### src/rtl/sync_fifo_thr.sv
`default_nettype none
// +------------------------------------------------------------------------+
// | sync_fifo_thr: any-depth synchronous FIFO with occupancy, thresholds,   |
// | high-water mark and flush. Optional macro: SYNC_FIFO_BYPASS_EN.         |
// | Revision: 1.0                                                          |
// +------------------------------------------------------------------------+
module sync_fifo_thr #(
  parameter int DATA_WIDTH = 32,
  parameter int FIFO_DEPTH = 4,
  parameter int AFULL_THR  = FIFO_DEPTH - 1,
  parameter int AEMPTY_THR = 1,
  localparam int CW        = $clog2(FIFO_DEPTH + 1)
) (
  input  logic                  clk,
  input  logic                  rst_n,
  input  logic [DATA_WIDTH-1:0] push_data_i,
  input  logic                  push_valid_i,
  output logic                  push_grant_o,
  input  logic                  pop_grant_i,
  output logic [DATA_WIDTH-1:0] pop_data_o,
  output logic                  pop_valid_o,
  input  logic                  flush_i,
  output logic [CW-1:0]         occupancy_o,
  output logic                  almost_full_o,
  output logic                  almost_empty_o,
  output logic [CW-1:0]         hwm_o
);

  localparam int PW = $clog2(FIFO_DEPTH);

  localparam logic [PW-1:0] c_last_ptr = PW'(FIFO_DEPTH - 1);
  localparam logic [CW-1:0] c_depth    = CW'(FIFO_DEPTH);
  localparam logic [CW-1:0] c_afull    = CW'(AFULL_THR);
  localparam logic [CW-1:0] c_aempty   = CW'(AEMPTY_THR);

  logic [DATA_WIDTH-1:0] r_mem [0:FIFO_DEPTH-1];
  logic [PW-1:0]         r_wp;
  logic [PW-1:0]         r_rp;
  logic [CW-1:0]         r_cnt;
  logic [CW-1:0]         r_hwm;

  logic          w_empty;
  logic          w_full;
  logic          w_push;
  logic          w_pop;
  logic          w_bypass_xfer;
  logic          w_wr;
  logic          w_rd;
  logic [PW-1:0] w_wp_next;
  logic [PW-1:0] w_rp_next;
  logic [CW-1:0] w_cnt_next;
  logic [CW-1:0] w_hwm_next;

  assign w_empty = (r_cnt == '0);
  assign w_full  = (r_cnt == c_depth);

  // Full refuses a push even when a pop completes in the same cycle.
  assign push_grant_o = ~flush_i & ~w_full;

`ifdef SYNC_FIFO_BYPASS_EN
  logic w_bypass_sel;

  assign w_bypass_sel  = w_empty & ~flush_i;
  assign w_bypass_xfer = w_bypass_sel & push_valid_i & pop_grant_i;
  assign pop_valid_o   = w_bypass_sel ? push_valid_i : (~flush_i & ~w_empty);
  assign pop_data_o    = w_bypass_sel ? push_data_i  : r_mem[r_rp];
`else
  assign w_bypass_xfer = 1'b0;
  assign pop_valid_o   = ~flush_i & ~w_empty;
  assign pop_data_o    = r_mem[r_rp];
`endif

  assign w_push = push_valid_i & push_grant_o;
  assign w_pop  = pop_valid_o & pop_grant_i;

  // A bypassed word never touches storage, pointers or the count.
  assign w_wr = w_push & ~w_bypass_xfer;
  assign w_rd = w_pop & ~w_bypass_xfer;

  assign w_wp_next = (r_wp == c_last_ptr) ? '0 : r_wp + PW'(1);
  assign w_rp_next = (r_rp == c_last_ptr) ? '0 : r_rp + PW'(1);

  always_comb begin
    w_cnt_next = r_cnt;
    if (w_wr && !w_rd) begin
      w_cnt_next = r_cnt + CW'(1);
    end else if (w_rd && !w_wr) begin
      w_cnt_next = r_cnt - CW'(1);
    end
  end

  assign w_hwm_next = (w_cnt_next > r_hwm) ? w_cnt_next : r_hwm;

  always_ff @(posedge clk or negedge rst_n) begin
    if (!rst_n) begin
      r_wp  <= '0;
      r_rp  <= '0;
      r_cnt <= '0;
      r_hwm <= '0;
    end else if (flush_i) begin
      r_wp  <= '0;
      r_rp  <= '0;
      r_cnt <= '0;
      r_hwm <= '0;
    end else begin
      if (w_wr) begin
        r_wp <= w_wp_next;
      end
      if (w_rd) begin
        r_rp <= w_rp_next;
      end
      r_cnt <= w_cnt_next;
      r_hwm <= w_hwm_next;
    end
  end

  // Storage is deliberately left unreset; only pointers define validity.
  always_ff @(posedge clk) begin
    if (w_wr) begin
      r_mem[r_wp] <= push_data_i;
    end
  end

  assign occupancy_o    = r_cnt;
  assign hwm_o          = r_hwm;
  assign almost_full_o  = (r_cnt >= c_afull);
  assign almost_empty_o = (r_cnt <= c_aempty);

endmodule
`default_nettype wire

### config.mk
export PLATFORM = ihp-sg13g2
export DESIGN_NAME = sync_fifo_thr
export DESIGN_NICKNAME = d
export VERILOG_FILES = /design/src/rtl/sync_fifo_thr.sv
export SDC_FILE = /design/constraint.sdc
export NUM_CORES = 1
export LEC_CHECK = 0
export BUFFER_PORTS_ARGS = -buffer_cell sg13g2_buf_1
export CORE_MARGIN = 20
export CORE_UTILIZATION = 58
export DETAILED_ROUTE_END_ITERATION = 10
export PLACE_DENSITY_LB_ADDON = 0.1
export SLEW_MARGIN = 5
export SYNTH_ARGS = -nofsm -noshare
export SYNTH_HDL_FRONTEND = slang
export SYNTH_SLANG_ARGS = --single-unit
### constraint.sdc
create_clock -name clk -period 1.4 [get_ports clk]
set_input_delay 0.07 -clock clk [delete_from_list [all_inputs] [get_ports clk]]
set_output_delay 0.07 -clock clk [all_outputs]
set_load 0.01 [all_outputs]
==> impl_metrics.env, run 1 <==
export IMPL_nNetsFinal=749
export IMPL_synthesis_area_mm2=0.01143
export IMPL_dr_pass1_iters=4
export IMPL_root_buffer="buf_8"
export IMPL_fin_cells=720
export IMPL_drive_gt1_frac=0.09861
export IMPL_yosysTopAreaCell="dfrbpq_1"
export IMPL_diodes=0
export IMPL_synth_most_common_cell="dfrbpq_1"
export IMPL_grt_max_degree=17
export IMPL_wl_per_cell_um=26.63
export IMPL_netlist_top_cells_area="dfrbpq_1 59%, mux2_1 20%, mux4_1 11%, buf_8 0.83%, buf_2 0.79%"
export IMPL_io_pins=79
export IMPL_synth_comb_area_leader="multiplexers"
export IMPL_worstPathMaxFanout=8
export IMPL_cp_end_kind="output port"
export IMPL_report_final_setup_viol=0
export IMPL_die_area_mm2=0.03253
export IMPL_hold_violations=0
export IMPL_fin_hold_ws_ps=21.53
export IMPL_drtAntennaViolNets=0
export IMPL_fmax_ghz=0.7768
export IMPL_yosys_area_share_simple=0.03446
export IMPL_drv_fanout=1
export IMPL_vias=4028
export IMPL_drcViolationCount=0
export IMPL_synth_common_cells="138 x dfrbpq_1, 128 x mux2_1, 32 x mux4_1, 12 x nor2_1"
export IMPL_clkTransAtPathRegs_ps=30
export IMPL_grt_pass1_vias=4565
export IMPL_via_per_inst=5.594
export IMPL_wl_mm=19.17
export IMPL_slew_headroom=0.8863
export IMPL_synthCells=406
export IMPL_synthMuxAreaShare=0.3117
export IMPL_start_util=0.5991
export IMPL_syn2layout_area_growth_pct=31.72
export IMPL_worst_pin_slew_ps=285.2
export IMPL_grt_pass1_wl_mm=30.66
export IMPL_hold_path_class="input pin to register"
export IMPL_coreArea_mm2=0.01907
export IMPL_globalRouteOverflowTotal=0
export IMPL_peakVddDrop_uv=7668
export IMPL_yosys_area_top_type_share=0.5916
export IMPL_rows=36
export IMPL_cts_tree="done"
export IMPL_report_final_slew_viol_count=0
export IMPL_yosys_warnings=1
export IMPL_rsz0062_at_grt="no"
export IMPL_ys_flop_type="dfrbpq_1"
export IMPL_fill_cells=665
export IMPL_avgSynthCellArea_um2=28.15
export IMPL_dp_cells=620
export IMPL_synth_distinct_cells=34
export IMPL_min_period_ps=1287
export IMPL_synth_compound_area_frac=0.02270
export IMPL_numCtsBuffers=49
export IMPL_die_x_um=180.4
export IMPL_ys_ff_latch=138
export IMPL_final_util=0.7892
export IMPL_htreeDepth=5
export IMPL_antenna_found_initial=0
export IMPL_setup_tns_ps=0
export IMPL_grtUsagemetal3=0.1275
export IMPL_use_metal4=0
export IMPL_cp_arrival_ps=1220
export IMPL_maxCapViolCount=0
export IMPL_start_kind="register"
export IMPL_synth_xor_area_frac=0.002541
export IMPL_die_h_um=180.4
export IMPL_criticalPathCategory="register to output port"
export IMPL_numPortBuffers=78
export IMPL_clock_skew_ps=11.39
export IMPL_busiest_layer="Metal2"
export IMPL_drt_initial_drc_count=169
export IMPL_grt_usage=0.08124
export IMPL_clockBufferDepth=3
export IMPL_powerDensity_mw_per_mm2=899.4
export IMPL_pre_cts_ws_ps=85.58
export IMPL_cts_sinks=138
export IMPL_routabilityCongestion=0.5106
export IMPL_fin_crit_sh=0.9195
export IMPL_leakagePower_nw=387.4
export IMPL_setup_ws_ps=112.6
export IMPL_violations="max-fanout violations"
export IMPL_post_dp_hpwl_mm=13.79
export IMPL_clock_latency_ps=370
export IMPL_status="complete, but fails checks"
export IMPL_grt_use_metal2=0.2066
export IMPL_required_ps=1330
export IMPL_tapCellCount=0
export IMPL_ys_seq_area_frac=0.5916
routing by layer:
metal   vias up  share of wire  wire length [µm]
Metal1     2138              -                 -
Metal4        4          0.017               333
Metal3       69           0.44              8353
Metal2     1817           0.55             10470
Metal5        -        0.00057                11
logic make-up after synthesis:
logic type | Yosys count
buffers and inverters | 36
xor gates and xnor gates | 2
other | 1
DFF | 138
AOI/OAI and AO/OA | 24
and+or+nand+nor | 44
muxes | 161
where the power goes:
part | internal [mW] | total, mW | switching (mW)
Sequential | 6.81 | 7.20 | 0.388
Combinational | 0.989 | 1.53 | 0.541
Clock | 3.40 | 4.81 | 1.41
timing repair:
action / CTS / global route
endpoints found under the hold margin: 133 / 0
setup endpoints to repair: 22 / 18
setup buffers: 0 / 6
pin swaps: 0 / 2
hold buffers: 35 / 0
resized for setup: 1 / 0
flip-flops by register name, indices dropped and copies added (netlist names):
| register | flops |
|---|---|
| r_wp | 2 |
| r_mem | 128 |
| occupancy_o | 3 |
| hwm_o | 3 |
| r_rp | 2 |
placed cells by master, fill, tap and decap left out, drive strengths merged:
| cell type | instances |
|---|---|
| buf | 171 |
| dfrbpq | 138 |
| mux2 | 129 |
| tiehi | 128 |
| dlygate4sd3 | 35 |
| mux4 | 32 |
| inv | 17 |
| nor2 | 13 |
| o21ai | 10 |
| nand2 | 9 |
| nor2b | 5 |
| a21oi | 5 |
| a221oi | 4 |
| nand2b | 4 |
| nand4 | 4 |
| nor3 | 3 |
| a21o | 3 |
| nand3b | 2 |
| a22oi | 2 |
| and2 | 1 |
| xnor2 | 1 |
| and3 | 1 |
| or2 | 1 |
| nor4 | 1 |
| xor2 | 1 |
per-stage QoR:
step	total power, mW	instance area, µm²
CTS	13.59	15010
finish	13.54	15050
floorplan	8.209	12350
detailed placement	8.709	12880
global placement	8.639	12880
global route	14.00	15050
cell type report:
cell class                 count  area (µm²)  area share
sequential                   138        6762      0.4493
multi-input combinational    231        4244      0.2819
timing repair buffer         157        1519      0.1009
clock buffer                  49        1504     0.09993
tie                          128       929.0     0.06172
clock inverter                10       54.43    0.003616
inverter                       7       39.92    0.002652
worst paths after layout:
path                       slack (ps)             end           start  cells past startpoint
min reg2reg                       310     r_mem[3][5]     r_mem[3][5]                      1
min in group asynchronous         280        hwm_o[0]           rst_n                      2
min                                20         r_rp[1]     pop_grant_i                      4
max reg2reg                       120    r_mem[0][30]  occupancy_o[0]                      7
max                               110  pop_data_o[27]         r_rp[0]                      3
max in group asynchronous         800         r_rp[1]           rst_n                      3
critical path: stages, from the launching register on:
cell and delay, ps:
dfrbpq_2 280, buf_4 210, mux4_1 270, buf_1 100
Note: power is estimated with default switching activity, not from simulation.
==> run 2: changes to the inputs <==
--- a/config.mk
+++ b/config.mk
@@ -5,9 +5,10 @@
 export SDC_FILE = /design/constraint.sdc
 export NUM_CORES = 1
 export LEC_CHECK = 0
+export ABC_CLOCK_PERIOD_IN_PS = 1600
 export BUFFER_PORTS_ARGS = -buffer_cell sg13g2_buf_1
 export CORE_MARGIN = 20
-export CORE_UTILIZATION = 58
+export CORE_UTILIZATION = 62
 export DETAILED_ROUTE_END_ITERATION = 10
 export PLACE_DENSITY_LB_ADDON = 0.1
 export SLEW_MARGIN = 5
==> constraint.sdc (replaced) <==
create_clock -name clk -period 1.6 [get_ports clk]
set_input_delay 0.08 -clock clk [delete_from_list [all_inputs] [get_ports clk]]
set_output_delay 0.08 -clock clk [all_outputs]
set_load 0.01 [all_outputs]
==> run 2 against run 1 <==
The flow still finishes with violations (max-fanout violations). Power is 25% lower. Utilization is 1.2 points higher. Clock power down 48%. Design area is 4.7% lower. Cell count fell by 0.69%. First-iteration DRC count down 5.3%. Die area fell by 5.0%. Wire length increased by 0.73%. Critical path type unchanged.
==> impl_metrics.env, run 2 (synthesis gave the netlist of run 1 again) <==
export IMPL_antenna_found_initial=0
export IMPL_clkTransAtPathRegs_ps=40
export IMPL_busiest_layer="Metal2"
export IMPL_setup_ws_ps=195.6
export IMPL_slowest_stage="dfrbpq_2"
export IMPL_clockBufferDepth=3
export IMPL_fin_cells=715
export IMPL_globalRouteOverflowTotal=0
export IMPL_cp_arrival_ps=1320
export IMPL_start_kind="register"
export IMPL_path_cells="buf_4 > mux4_1 > buf_1"
export IMPL_max_stage_delay_ps=290
export IMPL_final_common_cell="dfrbpq_1"
export IMPL_grtUsagemetal3=0.1340
export IMPL_worstPathMaxFanout=8
export IMPL_die_x_um=175.8
export IMPL_numCtsBuffers=49
export IMPL_syn2layout_area_growth_pct=25.48
export IMPL_grt_use_metal2=0.2223
export IMPL_mostFrequentLayoutCells="137 x dfrbpq_1, 128 x mux2_1, 128 x tiehi, 111 x buf_1, 37 x buf_4"
export IMPL_grt_pass1_vias=4450
export IMPL_grt_pass1_wl_mm=30.56
export IMPL_drt_initial_drc_count=160
export IMPL_drtAntennaViolNets=0
export IMPL_vias=3979
export IMPL_slew_headroom=0.8847
export IMPL_report_final_slew_viol_count=0
export IMPL_cp_end_kind="output port"
export IMPL_wl_per_cell_um=27.01
export IMPL_status="complete, but fails checks"
export IMPL_top_register="r_mem"
export IMPL_nNetsFinal=744
export IMPL_grt_usage=0.08644
export IMPL_cts_sinks=138
export IMPL_fin_crit_sh=0.8777
export IMPL_root_buffer="buf_4"
export IMPL_crit_buf_inv=2
export IMPL_via_per_inst=5.565
export IMPL_peakVddDrop_uv=10150
export IMPL_clock_latency_ps=430
export IMPL_setup_tns_ps=0
export IMPL_hold_path_class="input pin to register"
export IMPL_die_h_um=175.8
export IMPL_clock_skew_ps=7.396
export IMPL_grt_max_degree=17
export IMPL_tapCellCount=0
export IMPL_violations="max-fanout violations"
export IMPL_hold_violations=0
export IMPL_coreArea_mm2=0.01791
export IMPL_min_period_ps=1404
export IMPL_dr_pass1_iters=4
export IMPL_report_final_setup_viol=0
export IMPL_rsz0062_at_grt="no"
export IMPL_io_pins=79
export IMPL_rows=35
export IMPL_wl_mm=19.31
export IMPL_die_area_mm2=0.03089
export IMPL_htreeDepth=5
export IMPL_use_metal4=0
export IMPL_leakagePower_nw=332.6
export IMPL_pre_cts_ws_ps=257.7
export IMPL_cts_tree="done"
export IMPL_dp_cells=621
export IMPL_start_util=0.6381
export IMPL_diodes=0
export IMPL_drive_gt1_frac=0.08811
export IMPL_numPortBuffers=78
export IMPL_largest_reg_flops=128
export IMPL_routabilityCongestion=0.5166
export IMPL_worst_pin_slew_ps=289.1
export IMPL_powerDensity_mw_per_mm2=705.0
export IMPL_required_ps=1520
export IMPL_maxCapViolCount=0
export IMPL_fill_cells=642
export IMPL_drcViolationCount=0
export IMPL_fmax_ghz=0.7121
export IMPL_cp_top_family="buffers and inverters"
export IMPL_drv_fanout=1
export IMPL_criticalPathCategory="register to output port"
export IMPL_post_dp_hpwl_mm=14.10
run 2: area by class of cell:
type                       count  area (µm²)  area share
sequential                   138        6762      0.4716
inverter                       7       39.92    0.002784
multi-input combinational    231        4244      0.2960
tie                          128       929.0     0.06479
clock inverter                10       54.43    0.003796
clock buffer                  49       856.4     0.05972
timing repair buffer         152        1453      0.1014
run 2: per-stage QoR:
step	hold WS (ps)	utilization	instance area, µm²	power, mW
floorplan	177.0	-	12350	7.183
global placement	308.3	0.7166	12830	7.549
detailed placement	309.3	0.7166	12830	7.622
CTS	86.12	0.7994	14320	10.15
global route	94.22	0.8007	14340	10.48
finish	99.30	0.8007	14340	10.11
run 2: report_power, final:
group          switching [mW]  internal [mW]
combinational           0.476          0.860
sequential              0.346           5.94
clock                   0.984           1.50
total                    1.81           8.30
run 2: final timing paths:
check                          startpoint             end  slack, ps  depth (start not counted)
setup / recovery                  r_rp[0]  pop_data_o[27]        200                          3
hold / removal                pop_grant_i         r_rp[1]        100                          5
setup reg to reg           occupancy_o[1]    r_mem[0][15]        240                          7
hold reg to reg              r_mem[3][12]    r_mem[3][12]        320                          1
max in group asynchronous           rst_n  occupancy_o[0]       1100                          3
min in group asynchronous           rst_n        hwm_o[2]        290                          2
run 2: worst min-delay path, cell delays in order:
cell and delay (ps):
buf_1 80, buf_1 150, nand3b_1 80, xor2_1 80, nor2_1 30
run 2: routing by layer:
metal,vias to the layer above,routed length (µm)
Metal2,1816,10720
Metal1,2128,-
Metal3,35,8430
Metal4,0,162
Metal5,-,0
run 2: what timing repair did:
| item | CTS | global route |
|---|---|---|
| hold buffers | 35 | 0 |
| endpoints found under the setup margin | 0 | 29 |
| setup buffers | 0 | 0 |
| endpoints found under the hold margin | 135 | 0 |
| resized for setup | 0 | 5 |
